==> config.mk <==
export PLATFORM = asap7
export DESIGN_NAME = semafor_inel_flat
export DESIGN_NICKNAME = d
export VERILOG_FILES = /design/src/rtl/semafor_inel_if.sv /design/src/rtl/semafor_inel.sv /design/src/flat_wrapper.sv
export SDC_FILE = /design/constraint.sdc
export NUM_CORES = 1
export LEC_CHECK = 0
export CAP_MARGIN = 25
export CORE_AREA = 0.8 0.8 13.8 8.9
export CORNER = BC
export CTS_BUF_LIST = BUFx16f_ASAP7_75t_R
export DETAILED_ROUTE_END_ITERATION = 16
export DIE_AREA = 0 0 14.6 9.7
export DONT_BUFFER_PORTS = 1
export PLACE_DENSITY = 0.59
export SLEW_MARGIN = 20
export SYNTH_ARGS = -nofsm -noshare
export SYNTH_HDL_FRONTEND = slang
export SYNTH_SLANG_ARGS = --single-unit
==> constraint.sdc <==
# times in ps, capacitances in fF
create_clock -name clk -period 385 [get_ports clk]
set_clock_uncertainty 5 [all_clocks]
set_input_delay 38.5 -clock clk [delete_from_list [all_inputs] [get_ports clk]]
set_output_delay 38.5 -clock clk [all_outputs]
set_load 1 [all_outputs]
==> src/rtl/semafor_inel_if.sv <==
// rtl/semafor_inel_if.sv - lamp, direction and request signals of the semafor_inel ring controller
interface semafor_inel_if #(
    parameter int NUM_DIR = 4
);
    localparam int DW = $clog2(NUM_DIR);

    logic               intretinere;
    logic [NUM_DIR-1:0] cerere;
    logic [NUM_DIR-1:0] verde;
    logic [NUM_DIR-1:0] galben;
    logic [NUM_DIR-1:0] rosu;
    logic [DW-1:0]      dir_activ;
    logic               ciclu_done;

    modport master (
        output intretinere, cerere,
        input  verde, galben, rosu, dir_activ, ciclu_done
    );

    modport slave (
        input  intretinere, cerere,
        output verde, galben, rosu, dir_activ, ciclu_done
    );
endinterface

==> src/rtl/semafor_inel.sv <==
// rtl/semafor_inel.sv - round-robin traffic light ring controller for NUM_DIR approaches
// Optional demand-based skipping of idle approaches: define SEMAFOR_SKIP_EN.
module semafor_inel #(
    parameter int TICK_DIV = 10000000,
    parameter int NUM_DIR  = 4,
    parameter int T_ALLRED = 1,
    parameter int T_PREP   = 2,
    parameter int T_GREEN  = 29,
    parameter int T_YEL    = 3
) (
    input  logic           clk,
    input  logic           reset,
    semafor_inel_if.slave  bus
);
    localparam int DW   = $clog2(NUM_DIR);
    localparam int TM1  = (T_ALLRED > T_PREP) ? T_ALLRED : T_PREP;
    localparam int TM2  = (T_GREEN > T_YEL) ? T_GREEN : T_YEL;
    localparam int TMAX = (TM1 > TM2) ? TM1 : TM2;
    localparam int CW   = $clog2(TMAX) + 1;
    localparam int PW   = $clog2(TICK_DIV) + 1;

    typedef enum logic [2:0] {ALLRED, PREP, GREEN, YEL, MAINT} state_t;

    state_t             state, n_state;
    logic [DW-1:0]      dir, n_dir, dir_inc, adv_dir;
    logic [PW-1:0]      pre, n_pre;
    logic [CW-1:0]      cnt, n_cnt, cnt_last;
    logic               first, n_first;
    logic               flash, n_flash;
    logic               tick, adv_ok, n_done;
    logic [NUM_DIR-1:0] n_verde, n_galben, n_rosu;
    logic [NUM_DIR-1:0] verde_q, galben_q, rosu_q;
    logic               done_q;

    assign tick    = (pre == PW'(TICK_DIV - 1));
    assign dir_inc = (dir == DW'(NUM_DIR - 1)) ? '0 : dir + DW'(1);

    always_comb begin
        cnt_last = '0;
        case (state)
            ALLRED:  cnt_last = CW'(T_ALLRED - 1);
            PREP:    cnt_last = CW'(T_PREP - 1);
            GREEN:   cnt_last = CW'(T_GREEN - 1);
            YEL:     cnt_last = CW'(T_YEL - 1);
            default: cnt_last = '0;
        endcase
    end

`ifdef SEMAFOR_SKIP_EN
    // Candidates are scanned from dir+1 onward, so the current dir comes last
    // and only wins when nobody else asks; after reset/MAINT the scan starts at 0.
    always_comb begin : p_search
        int cand;
        cand    = 0;
        adv_ok  = 1'b0;
        adv_dir = dir;
        for (int k = 0; k < NUM_DIR; k++) begin
            cand = first ? k : (int'(dir) + 1 + k) % NUM_DIR;
            if (!adv_ok && ((bus.cerere >> cand) & NUM_DIR'(1)) != '0) begin
                adv_ok  = 1'b1;
                adv_dir = DW'(cand);
            end
        end
    end
`else
    logic unused_cerere;
    assign unused_cerere = ^bus.cerere;
    assign adv_ok        = 1'b1;
    assign adv_dir       = first ? '0 : dir_inc;
`endif

    always_comb begin
        n_state = state;
        n_dir   = dir;
        n_first = first;
        n_flash = flash;
        n_cnt   = cnt;
        n_pre   = tick ? '0 : pre + PW'(1);
        n_done  = 1'b0;
        if (bus.intretinere) begin
            if (state != MAINT) begin
                n_state = MAINT;
                n_cnt   = '0;
                n_flash = 1'b0;
            end else if (tick) begin
                n_flash = ~flash;
            end
        end else if (state == MAINT) begin
            // Leaving maintenance restarts a complete, aligned cycle from approach 0.
            n_state = ALLRED;
            n_dir   = '0;
            n_pre   = '0;
            n_cnt   = '0;
            n_first = 1'b1;
            n_flash = 1'b0;
        end else if (tick) begin
            if (cnt != cnt_last) begin
                n_cnt = cnt + CW'(1);
            end else begin
                n_cnt = '0;
                case (state)
                    ALLRED: begin
                        if (adv_ok) begin
                            n_state = PREP;
                            n_dir   = adv_dir;
                            n_first = 1'b0;
                        end
                    end
                    PREP:  n_state = GREEN;
                    GREEN: n_state = YEL;
                    YEL: begin
                        n_state = ALLRED;
                        n_done  = (dir == DW'(NUM_DIR - 1));
                    end
                    default: n_state = ALLRED;
                endcase
            end
        end
    end

    // Lamps are decoded from the next state so they switch on the same edge as the FSM.
    always_comb begin
        n_verde  = '0;
        n_galben = '0;
        n_rosu   = '1;
        if (n_state == MAINT) begin
            n_rosu   = '0;
            n_galben = {NUM_DIR{n_flash}};
        end else begin
            for (int i = 0; i < NUM_DIR; i++) begin
                if (DW'(i) == n_dir) begin
                    if (n_state == PREP || n_state == YEL) begin
                        n_galben[i] = 1'b1;
                        n_rosu[i]   = 1'b0;
                    end else if (n_state == GREEN) begin
                        n_verde[i] = 1'b1;
                        n_rosu[i]  = 1'b0;
                    end
                end
            end
        end
    end

    always_ff @(posedge clk or negedge reset) begin
        if (!reset) begin
            state    <= ALLRED;
            dir      <= '0;
            pre      <= '0;
            cnt      <= '0;
            first    <= 1'b1;
            flash    <= 1'b0;
            verde_q  <= '0;
            galben_q <= '0;
            rosu_q   <= '1;
            done_q   <= 1'b0;
        end else begin
            state    <= n_state;
            dir      <= n_dir;
            pre      <= n_pre;
            cnt      <= n_cnt;
            first    <= n_first;
            flash    <= n_flash;
            verde_q  <= n_verde;
            galben_q <= n_galben;
            rosu_q   <= n_rosu;
            done_q   <= n_done;
        end
    end

    assign bus.verde      = verde_q;
    assign bus.galben     = galben_q;
    assign bus.rosu       = rosu_q;
    assign bus.dir_activ  = dir;
    assign bus.ciclu_done = done_q;
endmodule
==> src/flat_wrapper.sv <==
// flat-port wrapper written by rule: the top's interface ports become plain ports
module semafor_inel_flat 
#(
    parameter int TICK_DIV = 10000000,
    parameter int NUM_DIR  = 4,
    parameter int T_ALLRED = 1,
    parameter int T_PREP   = 2,
    parameter int T_GREEN  = 29,
    parameter int T_YEL    = 3
)
  (clk, reset, bus_intretinere, bus_cerere, bus_verde, bus_galben, bus_rosu, bus_dir_activ, bus_ciclu_done);
  semafor_inel_if #(.NUM_DIR(NUM_DIR)) bus_i ();
  input  logic clk;
  input  logic reset;
  input wire logic [$bits(bus_i.intretinere)-1:0] bus_intretinere;
  input wire logic [$bits(bus_i.cerere)-1:0] bus_cerere;
  output wire logic [$bits(bus_i.verde)-1:0] bus_verde;
  output wire logic [$bits(bus_i.galben)-1:0] bus_galben;
  output wire logic [$bits(bus_i.rosu)-1:0] bus_rosu;
  output wire logic [$bits(bus_i.dir_activ)-1:0] bus_dir_activ;
  output wire logic [$bits(bus_i.ciclu_done)-1:0] bus_ciclu_done;
  assign bus_i.intretinere = bus_intretinere;
  assign bus_i.cerere = bus_cerere;
  assign bus_verde = bus_i.verde;
  assign bus_galben = bus_i.galben;
  assign bus_rosu = bus_i.rosu;
  assign bus_dir_activ = bus_i.dir_activ;
  assign bus_ciclu_done = bus_i.ciclu_done;
  semafor_inel #(.TICK_DIV(TICK_DIV), .NUM_DIR(NUM_DIR), .T_ALLRED(T_ALLRED), .T_PREP(T_PREP), .T_GREEN(T_GREEN), .T_YEL(T_YEL)) u_core (.clk(clk), .reset(reset), .bus(bus_i));
endmodule
==> results of run 1 <==
## worst max-delay path: stages (launching register included)
cell	delay, ps
DFFASRHQNx1_ASAP7_75t_R	53
OR4x2_ASAP7_75t_R	43
OR4x1_ASAP7_75t_R	51
OR3x1_ASAP7_75t_R	53
AO21x1_ASAP7_75t_R	28
OR4x1_ASAP7_75t_R	35
OR4x1_ASAP7_75t_R	31
OAI21x1_ASAP7_75t_R	7
## path summary, 6_finish.rpt
check / end / cells past startpoint / slack, ps
setup / recovery: u_core.cnt[4] / 7 / 60
hold / removal: u_core.cnt[2] / 2 / 12
setup reg to reg: u_core.cnt[4] / 7 / 60
hold reg to reg: u_core.cnt[4] / 1 / 39
max in group asynchronous: u_core.bus.rosu[3] / 1 / 260
min in group asynchronous: u_core.pre[23] / 1 / 30
## registers in the layout, indices dropped and copies added, names as in the netlist
| signal | cells |
|---|---|
| u_core.pre | 25 |
| u_core.cnt | 6 |
| u_core.bus.galben | 4 |
| u_core.bus.rosu | 4 |
| u_core.bus.verde | 4 |
| u_core.state | 3 |
| u_core.bus.dir_activ | 2 |
| u_core.bus.ciclu_done | 1 |
| u_core.first | 1 |
| u_core.flash | 1 |
## power breakdown
part           internal (W)  switching [W]  leakage, nW
registers          0.000132     0.00000970         5.25
logic             0.0000180      0.0000294         14.1
clock network      0.000124      0.0000830         1.84
## cell type report
| class | instances | area [um^2] | area share |
|---|---|---|---|
| Timing Repair Buffer | 2 | 0.146 | 0.00319 |
| Clock buffer | 5 | 1.60 | 0.0351 |
| Tap cell | 58 | 1.69 | 0.0370 |
| Clock inverter | 3 | 0.277 | 0.00607 |
| Inverter | 32 | 1.49 | 0.0326 |
| Tie cell | 51 | 2.23 | 0.0489 |
| Sequential cell | 51 | 19.3 | 0.423 |
| Multi-Input combinational cell | 177 | 18.9 | 0.414 |
## layer usage
layer,part of all wire,GRT usage
M6,0,0
M3,0.42,0.0962
M5,0.011,0.00963
M7,0,0
M2,0.48,0.182
M4,0.086,0.0223
## per-stage QoR
step	hold slack (ps)	instances	setup slack, ps
6_report	12.3	379	59.9
5_1_grt	10.7	379	49.1
4_1_cts	0.330	378	61.6
3_5_place_dp	20.9	369	63.1
3_3_place_gp	21.4	369	65.0
2_1_floorplan	7.71	321	94.2
## cell usage in the layout (no fill, tap or decap)
master	count
AND2x2_ASAP7_75t_R	8
AND2x4_ASAP7_75t_R	2
AND3x1_ASAP7_75t_R	39
AND4x1_ASAP7_75t_R	13
AND5x1_ASAP7_75t_R	1
AO211x2_ASAP7_75t_R	1
AO21x1_ASAP7_75t_R	10
AO22x1_ASAP7_75t_R	1
AO32x1_ASAP7_75t_R	4
AOI21x1_ASAP7_75t_R	7
AOI221x1_ASAP7_75t_R	1
BUFx16f_ASAP7_75t_R	5
BUFx2_ASAP7_75t_R	2
DFFASRHQNx1_ASAP7_75t_R	51
INVx1_ASAP7_75t_R	30
INVx3_ASAP7_75t_R	2
INVx5_ASAP7_75t_R	3
NAND2x1_ASAP7_75t_R	11
NAND3x1_ASAP7_75t_R	1
NOR2x1_ASAP7_75t_R	6
NOR3x2_ASAP7_75t_R	1
OA211x2_ASAP7_75t_R	4
OA21x2_ASAP7_75t_R	5
OA31x2_ASAP7_75t_R	4
OAI21x1_ASAP7_75t_R	14
OAI22x1_ASAP7_75t_R	1
OR2x2_ASAP7_75t_R	5
OR3x1_ASAP7_75t_R	14
OR3x2_ASAP7_75t_R	1
OR4x1_ASAP7_75t_R	9
OR4x2_ASAP7_75t_R	1
OR5x1_ASAP7_75t_R	3
TIEHIx1_ASAP7_75t_R	51
XNOR2x2_ASAP7_75t_R	5
XOR2x2_ASAP7_75t_R	5
## cell families after synthesis
| family | after synthesis | share of synthesized area |
|---|---|---|
| xor gates and xnor gates | 10 | 0.0395 |
| other | 1 | 0.00108 |
| AOI/OAI and AO/OA | 52 | 0.156 |
| buffers and inverters | 42 | 0.0585 |
| DFF | 51 | 0.476 |
| and+or+nand+nor | 115 | 0.269 |
==> impl_metrics.py, run 1 <==
metrics = {
    "status": {
        "run_status": "complete, no violations",
    },
    "floorplanning": {
        "floorplan.io_pins": 22,
        "die_w_um": 14.6,
        "die_height_um": 9.70,
        "design.die.area_um2": 142,
        "start_util": 0.401,
        "design.core.area_um2": 101,
        "rows": 29,
    },
    "sta": {
        "rsz_0062_raised_after_global_routing": "false",
        "fmaxAchievable_mhz": 3080,
        "timing.final.crit_period_ps": 325,
        "min_period_over_period": 0.844,
        "report.final.hold_viol_count": 0,
        "worstMarginPinSlew_ps": 189,
        "tns_ps": 0,
        "final_max_slew_viol_count": 0,
        "relSlewSlack": 0.409,
        "setup-violations-final": 0,
    },
    "logic_synthesis": {
        "yosys_most_used_dff": "DFFASRHQNx1_ASAP7_75t_R",
        "cell_area_after_technology_mapping_um2": 40.6,
        "synth.ff_latch_count": 51,
        "yosys.area.top_type_share": 0.476,
        "synth.top_cells.by_count": "51 x DFFASRHQNx1_ASAP7_75t_R, 39 x AND3x1_ASAP7_75t_R, 30 x INVx1_ASAP7_75t_R, 14 x OAI21x1_ASAP7_75t_R, 14 x OR3x1_ASAP7_75t_R",
        "synth.top_cells.by_area": "DFFASRHQNx1_ASAP7_75t_R 48%, AND3x1_ASAP7_75t_R 8.4%, OAI21x1_ASAP7_75t_R 4.0%, AND4x1_ASAP7_75t_R 3.3%, INVx1_ASAP7_75t_R 3.2%",
        "synth_seq_area_share": 0.476,
        "netlist_instances": 271,
        "yosys.area.top_type": "DFFASRHQNx1_ASAP7_75t_R",
        "syn_avg_cell_area_um2": 0.150,
        "async_set_reset_flop_share_out_of_synthesis": 1.00,
        "yosysWarnings": 1,
        "synth.most_common_cell": "DFFASRHQNx1_ASAP7_75t_R",
        "yosysUniqueCellTypes": 36,
    },
    "setup_path": {
        "timing.setup.critical_path_class": "flip-flop to flip-flop",
        "endpoint_kind": "flip-flop",
        "worst_r2r_startpoint": "u_core.pre[0]",
        "worst_ep_arrival_time_ps": 339,
        "worst-path-max-fanout": 11,
        "worst_setup_path_startpoint": "u_core.pre[0]",
        "critPathLaunchType": "flip-flop",
        "critical_path_required_ps": 399,
    },
    "grt": {
        "grt_first_pass_wirelength_um": 1150,
        "globalRouteTotalUtil": 0.0624,
        "first_global_vias": 2344,
        "congestion_overflow_gr": 0,
        "grt_start_max_net_pins": 52,
    },
    "place": {
        "placement.cell_area_um2": 43.6,
        "hpwlAfterDp_um": 492,
        "placer_s_final_routability_congestion_estimate": 0.537,
        "numPortBuffers": 0,
    },
    "drt": {
        "wl_m3_um": 294,
        "dr_wl_m4_um": 61,
        "ant_nets": 0,
        "dr.first_iter.drc_count": 79,
        "routed_via_density": 7.16,
        "post-route-drc-count": 0,
        "post_drt_wl_per_cell_um": 1.86,
        "via_count": 2712,
        "finalWirelength_um": 706,
        "wirelength_m2_um": 341,
        "detailedRoute.firstPassIterationCount": 3,
    },
    "clock_tree": {
        "number_of_h_tree_levels": 2,
        "cts_setup_buffers": 0,
        "cts_inserted_buffers": 5,
        "clockBufferDepth": 2,
        "cts_resized": 0,
        "clkSlewWorstSetupHoldPaths_ps": 10,
        "cts_hold_buf": 1,
        "tritoncts": "done",
        "worst_skew_pair.late_latency_ps": 33,
        "tritoncts_num_sinks": 51,
        "clock_tree.root_cell": "BUFx16f_ASAP7_75t_R",
    },
    "flow_run": {
        "maxCapViolations": 0,
    },
    "power": {
        "finalPower_w": 0.000395,
        "power_per_cell_area_nw_per_um2": 8660,
        "power.leakage_nw": 21.1,
        "power.ir.vdd_worst_mv": 3.22,
    },
    "hold_path": {
        "min-delay-start": "bus_intretinere",
        "worst_hold_check_path_type": "input pin to flip-flop",
    },
    "finish": {
        "number_of_inserted_filler_cells_in_the_final_layout": 535,
        "antenna_cells_inserted": 0,
        "fin_area_um2": 45.7,
        "synthToLayoutAreaGrowth_pct": 12.3,
        "drive_gt1_frac": 0.168,
        "num-nets-final": 327,
        "post-route-util": 0.450,
    },
}
No activity file was read; power rests on OpenSTA's default activity.
==> run 2, diff against run 1 <==
--- a/config.mk
+++ b/config.mk
@@ -12,7 +12,7 @@
 export DETAILED_ROUTE_END_ITERATION = 16
 export DIE_AREA = 0 0 14.6 9.7
 export DONT_BUFFER_PORTS = 1
-export PLACE_DENSITY = 0.59
+export PLACE_DENSITY = 0.61
 export SLEW_MARGIN = 20
 export SYNTH_ARGS = -nofsm -noshare
 export SYNTH_HDL_FRONTEND = slang
==> constraint.sdc (replaced) <==
# times in ps, capacitances in fF
create_clock -name clk -period 290 [get_ports clk]
set_clock_uncertainty 5 [all_clocks]
set_input_delay 29 -clock clk [delete_from_list [all_inputs] [get_ports clk]]
set_output_delay 29 -clock clk [all_outputs]
set_load 1 [all_outputs]
==> run 2 against run 1 <==
  * Clock-buffer cell count unchanged
  * Die area unchanged
  * Total power increased by 32%
  * Sequential power rose by 30%
  * Utilization rose by 2.0 points
  * Clock power increased by 28%
  * Largest power group unchanged
==> impl_metrics.py, run 2 (synthesis gave the netlist of run 1 again) <==
metrics = {
    "sta": {
        "min_period_over_period": 0.930,
        "setup-violations-final": 0,
        "timing.final.crit_period_ps": 270,
        "rsz_0062_raised_after_global_routing": "false",
        "report.final.hold_viol_count": 0,
        "relSlewSlack": 0.422,
        "final_max_slew_viol_count": 0,
        "hold_slack_ps": 4.06,
        "tns_ps": 0,
        "worstMarginPinSlew_ps": 185,
        "fmaxAchievable_mhz": 3710,
    },
    "power": {
        "internal-power_w": 0.000366,
        "finalPower_w": 0.000523,
        "power.leakage_nw": 24.1,
        "power_per_cell_area_nw_per_um2": 11000,
        "power.ir.vdd_worst_mv": 5.36,
        "portion_of_total_power_attributed_to_combinational_logic": 0.143,
        "switchingPower_w": 0.000157,
        "relative_contribution_of_sequential_cells_to_total_power": 0.353,
        "power.share.clock": 0.504,
        "switching_share": 0.300,
    },
    "setup_path": {
        "worst_ep_arrival_time_ps": 292,
        "critical_path_required_ps": 312,
        "reg2reg_depth": 7,
        "timing.setup.critical_path_class": "flip-flop to flip-flop",
        "critPathLaunchType": "flip-flop",
        "worst-path-max-fanout": 5,
        "endpoint_kind": "flip-flop",
    },
    "finish": {
        "largest_registers": "u_core.pre (25), u_core.cnt (6)",
        "post-route-util": 0.470,
        "synthToLayoutAreaGrowth_pct": 17.2,
        "mostFrequentLayoutCells": "51 x DFFASRHQNx1_ASAP7_75t_R, 51 x TIEHIx1_ASAP7_75t_R, 39 x AND3x1_ASAP7_75t_R",
        "registers.top_by_ff_count": "u_core.pre",
        "antenna_cells_inserted": 0,
        "drive_gt1_frac": 0.224,
        "num-nets-final": 350,
        "largest_register_ffs": 25,
    },
    "floorplanning": {
        "die_w_um": 14.6,
        "rows": 29,
        "floorplan.io_pins": 22,
        "start_util": 0.401,
        "design.die.area_um2": 142,
        "die_height_um": 9.70,
        "design.core.area_um2": 101,
    },
    "clock_tree": {
        "tritoncts_num_sinks": 51,
        "clock_tree.root_cell": "BUFx16f_ASAP7_75t_R",
        "worst_skew_pair.late_latency_ps": 33,
        "clockBufferDepth": 2,
        "clkSlewWorstSetupHoldPaths_ps": 10,
        "number_of_h_tree_levels": 2,
        "tritoncts": "done",
        "cts_inserted_buffers": 5,
    },
    "drt": {
        "post_drt_wl_per_cell_um": 1.82,
        "via_count": 2831,
        "detailedRoute.firstPassIterationCount": 2,
        "finalWirelength_um": 732,
        "dr.first_iter.drc_count": 52,
        "post-route-drc-count": 0,
        "ant_nets": 0,
        "routed_via_density": 7.04,
    },
    "status": {
        "run_status": "complete, no violations",
    },
    "grt": {
        "grt_first_pass_wirelength_um": 1170,
        "congestion_overflow_gr": 0,
        "globalRouteTotalUtil": 0.0634,
        "grt_start_max_net_pins": 52,
        "first_global_vias": 2389,
    },
    "place": {
        "placer_s_final_routability_congestion_estimate": 0.527,
        "numPortBuffers": 0,
        "hpwlAfterDp_um": 538,
    },
    "flow_run": {
        "maxCapViolations": 0,
    },
    "hold_path": {
        "worst_hold_check_path_type": "input pin to flip-flop",
        "min_path_cells": 2,
    },
}
-- run 2: cell count changes in the layout (fill, tap and decap cells not counted), sizes merged --
cell and change:
BUF +23
-- run 2: layer usage --
metal	track usage	wire length (um)
M2	0.184	352
M3	0.0999	304
M4	0.0214	65
M5	0.00904	9
M6	0	0
M7	0	0
-- run 2: final timing paths --
path                                 startpoint  slack (ps)                 end
worst max-delay path              u_core.pre[2]          20  u_core.bus.rosu[2]
worst min-delay path            bus_intretinere           4     u_core.state[2]
worst max register to register    u_core.pre[2]          20  u_core.bus.rosu[2]
worst min register to register    u_core.cnt[4]          38       u_core.cnt[4]
max in group asynchronous                 reset         177  u_core.bus.rosu[1]
min in group asynchronous                 reset          22       u_core.pre[5]
-- run 2: through the flow --
stage,setup slack (ps),area [um^2],std cells
after floorplan,0.797,42.8,321
after global placement,23.8,45.7,392
after detailed placement,25.6,45.7,392
after CTS,22.0,47.6,402
after global routing,16.2,47.6,402
final,20.2,47.6,402
-- run 2: final cells by class --
cell class	count	area, um^2
Tie cell	51	2.23
Inverter	32	1.49
Timing Repair Buffer	25	2.22
Clock buffer	5	1.60
Clock inverter	3	0.190
Fill cell	517	53.8
Multi-Input combinational cell	177	18.9
Tap cell	58	1.69
Sequential cell	51	19.3
-- run 2: power by group through the flow --
stage | Sequential, W | Combinational [W] | Clock [W]
finish | 0.000184 | 0.0000749 | 0.000264
global route | 0.000185 | 0.0000791 | 0.000276
CTS | 0.000185 | 0.0000748 | 0.000266
detailed placement | 0.000188 | 0.0000686 | 0
global placement | 0.000188 | 0.0000681 | 0
floorplan | 0.000189 | 0.0000547 | 0
-- run 2: worst max-delay path, stage by stage (launching register included) --
cell                     delay, ps
DFFASRHQNx1_ASAP7_75t_R         48
OR4x2_ASAP7_75t_R               34
OR4x1_ASAP7_75t_R               35
OR3x1_ASAP7_75t_R               36
AO211x2_ASAP7_75t_R             25
AND3x1_ASAP7_75t_R              14
OR4x1_ASAP7_75t_R               41
OA31x2_ASAP7_75t_R              23
-- run 2: timing repair --
action | CTS | global route
hold endpoints to repair | 52 | 0
resized for setup | 0 | 0
hold buffers | 2 | 0
setup buffers | 0 | 0
==> run 3, diff against run 2 <==
--- a/config.mk
+++ b/config.mk
@@ -6,13 +6,15 @@
 export NUM_CORES = 1
 export LEC_CHECK = 0
 export CAP_MARGIN = 25
+export CELL_PAD_IN_SITES_DETAIL_PLACEMENT = 0
+export CELL_PAD_IN_SITES_GLOBAL_PLACEMENT = 1
 export CORE_AREA = 0.8 0.8 13.8 8.9
 export CORNER = BC
 export CTS_BUF_LIST = BUFx16f_ASAP7_75t_R
 export DETAILED_ROUTE_END_ITERATION = 16
 export DIE_AREA = 0 0 14.6 9.7
 export DONT_BUFFER_PORTS = 1
-export PLACE_DENSITY = 0.61
+export PLACE_DENSITY = 0.71
 export SLEW_MARGIN = 20
 export SYNTH_ARGS = -nofsm -noshare
 export SYNTH_HDL_FRONTEND = slang
==> constraint.sdc (replaced) <==
# times in ps, capacitances in fF
create_clock -name clk -period 220 [get_ports clk]
set_clock_uncertainty 5 [all_clocks]
set_input_delay 22 -clock clk [delete_from_list [all_inputs] [get_ports clk]]
set_output_delay 22 -clock clk [all_outputs]
set_load 1 [all_outputs]
==> run 3 against run 2 <==
  * The run now ends with negative setup slack unresolved
  * Die area is the same
  * Final cell count grew 17%
  * Register-to-register slack lost 55 ps
  * Non-clock buffer count grew 69
  * Maximum frequency grew 5.8%
  * Utilization grew 6.7 points
  * Critical path type unchanged
  * Highest routed layer unchanged
==> impl_metrics.py, run 3 (synthesis gave the netlist of run 1 again) <==
metrics = {
    "flow_run": {
        "maxCapViolations": 0,
    },
    "setup_path": {
        "endpoint_kind": "flip-flop",
        "worst_r2r_startpoint": "u_core.pre[2]",
        "worst_setup_path_startpoint": "u_core.pre[2]",
        "timing.setup.critical_path_class": "flip-flop to flip-flop",
        "critPathLaunchType": "flip-flop",
        "crit_path_max_incr_delay_ps": 43,
        "cell_breakdown_of_the_critical_path": "OR4x2 -> OR4x2 -> OR3x2 -> AO21x1 -> OR4x1 -> OR4x1 -> OAI21x1",
        "cp_slowest_cell": "DFFASRHQNx1_ASAP7_75t_R",
        "crit_buf_inv": 0,
        "worst-path-max-fanout": 7,
        "critical_path_required_ps": 234,
        "worst_ep_arrival_time_ps": 269,
        "critical-path-top-delay-family": "simple AND/OR/NAND/NOR gates",
    },
    "drt": {
        "detailedRoute.firstPassIterationCount": 4,
        "ant_nets": 0,
        "post_drt_wl_per_cell_um": 1.77,
        "finalWirelength_um": 833,
        "routed_via_density": 6.63,
        "dr.first_iter.drc_count": 81,
        "via_count": 3123,
        "post-route-drc-count": 0,
    },
    "grt": {
        "grt_start_max_net_pins": 52,
        "first_global_vias": 2729,
        "globalRouteTotalUtil": 0.0745,
        "grt_first_pass_wirelength_um": 1350,
        "congestion_overflow_gr": 0,
    },
    "status": {
        "violations": "negative setup slack",
        "run_status": "complete, but fails checks",
    },
    "floorplanning": {
        "rows": 29,
        "floorplan.io_pins": 22,
        "die_height_um": 9.70,
        "die_w_um": 14.6,
        "design.die.area_um2": 142,
        "design.core.area_um2": 101,
        "start_util": 0.401,
    },
    "sta": {
        "report.final.hold_viol_count": 0,
        "fmaxAchievable_mhz": 3920,
        "final_max_slew_viol_count": 0,
        "timing.final.crit_period_ps": 255,
        "worstMarginPinSlew_ps": 185,
        "min_period_over_period": 1.16,
        "final_critical_path_setup_slack_ps": -34.9,
        "hold_slack_ps": 3.97,
        "rsz_0062_raised_after_global_routing": "true",
        "setup-violations-final": 45,
        "relSlewSlack": 0.423,
    },
    "clock_tree": {
        "number_of_h_tree_levels": 2,
        "worst_skew_pair.late_latency_ps": 34,
        "cts_inserted_buffers": 5,
        "clock_tree.root_cell": "BUFx16f_ASAP7_75t_R",
        "tritoncts_num_sinks": 51,
        "clkSlewWorstSetupHoldPaths_ps": 9,
        "clockBufferDepth": 2,
        "tritoncts": "done",
    },
    "power": {
        "power.leakage_nw": 34.2,
        "power_per_cell_area_nw_per_um2": 13200,
        "power.ir.vdd_worst_mv": 5.59,
    },
    "finish": {
        "registers.top_by_ff_count": "u_core.pre",
        "mostFrequentLayoutCells": "85 x BUFx3_ASAP7_75t_R, 51 x DFFASRHQNx1_ASAP7_75t_R, 51 x TIEHIx1_ASAP7_75t_R",
        "antenna_cells_inserted": 0,
        "mostFrequentLayoutCell": "BUFx3_ASAP7_75t_R",
        "multi_input_comb_area_um2": 19.4,
        "drive_gt1_frac": 0.366,
        "largest_register_ffs": 25,
        "seqCellArea_um2": 19.3,
        "fin_area_um2": 54.4,
        "number_of_inserted_filler_cells_in_the_final_layout": 534,
        "synthToLayoutAreaGrowth_pct": 33.9,
        "num-nets-final": 419,
        "largest_registers": "u_core.pre (25), u_core.cnt (6)",
        "instances_no_fill": 471,
    },
    "hold_path": {
        "min-delay-start": "bus_intretinere",
        "worst_hold_check_path_type": "input pin to flip-flop",
    },
    "place": {
        "placer_s_final_routability_congestion_estimate": 0.576,
        "hpwlAfterDp_um": 624,
        "placedCellCount": 451,
        "placement.cell_area_um2": 51.3,
        "numPortBuffers": 0,
    },
}
==> run 3: cell count changes in the layout (fill, tap and decap cells not counted), sizes merged <==
cell  delta
BUF     +69
==> run 3: worst register-to-register path, stage by stage (launching register included) <==
cell and delay (ps):
DFFASRHQNx1_ASAP7_75t_R 43, OR4x2_ASAP7_75t_R 34, OR4x2_ASAP7_75t_R 39, OR3x2_ASAP7_75t_R 34, AO21x1_ASAP7_75t_R 21, OR4x1_ASAP7_75t_R 29
OR4x1_ASAP7_75t_R 30, OAI21x1_ASAP7_75t_R 7
==> run 3: area by class of cell <==
cell class                 count  share of cell area
tie                           51              0.0410
clock inverter                 3             0.00348
multi-input combinational    177               0.356
inverter                      32              0.0273
timing repair buffer          94               0.157
tap                           58              0.0311
sequential                    51               0.355
clock buffer                   5              0.0295
==> run 3: path summary, 6_finish.rpt <==
| check | end | cells past startpoint | slack (ps) |
|---|---|---|---|
| min | u_core.first | 3 | 4 |
| min reg2reg | u_core.pre[14] | 2 | 46 |
| max reg2reg | u_core.cnt[4] | 7 | -35 |
| max | u_core.cnt[4] | 7 | -35 |
| min in group asynchronous | u_core.pre[9] | 1 | 18 |
| max in group asynchronous | u_core.bus.rosu[1] | 1 | 117 |
==> run 3: report_power, final <==
part	switching [W]	internal [W]	total, W
Clock	0.000138	0.000212	0.000351
Combinational	0.0000684	0.0000621	0.000130
Sequential	0.00000950	0.000230	0.000240
Total	0.000216	0.000505	0.000721
==> run 3: per-layer routing <==
layer,routed length [um],up-vias,global-route usage,part of all wire
M5,8,0,0.0105,0.0096
M7,0,-,0,0
M1,-,1186,-,-
M2,377,1756,0.209,0.45
M3,359,170,0.125,0.43
M6,0,0,0,0
M4,88,11,0.0237,0.11
==> run 3: timing repair <==
item                                    in CTS  in global routing
hold buffers                                 3                  0
endpoints found under the setup margin      45                 45
hold endpoints to repair                    54                  0
gates resized for setup                      9                  1
cloned                                       0                  0
setup buffers                                8                  4
pin swaps                                   25                  4
==> run 3: through the flow <==
| stage | util | TNS (ps) | power (W) | setup WS, ps |
|---|---|---|---|---|
| floorplan | - | -1408 | 0.000323 | -68.2 |
| global placement | 0.505 | -1129 | 0.000363 | -41.3 |
| detailed placement | 0.505 | -1251 | 0.000364 | -45.3 |
| CTS | 0.533 | -1063 | 0.000721 | -34.5 |
| global route | 0.536 | -1363 | 0.000743 | -41.5 |
| finish | 0.536 | -1049 | 0.000721 | -34.9 |
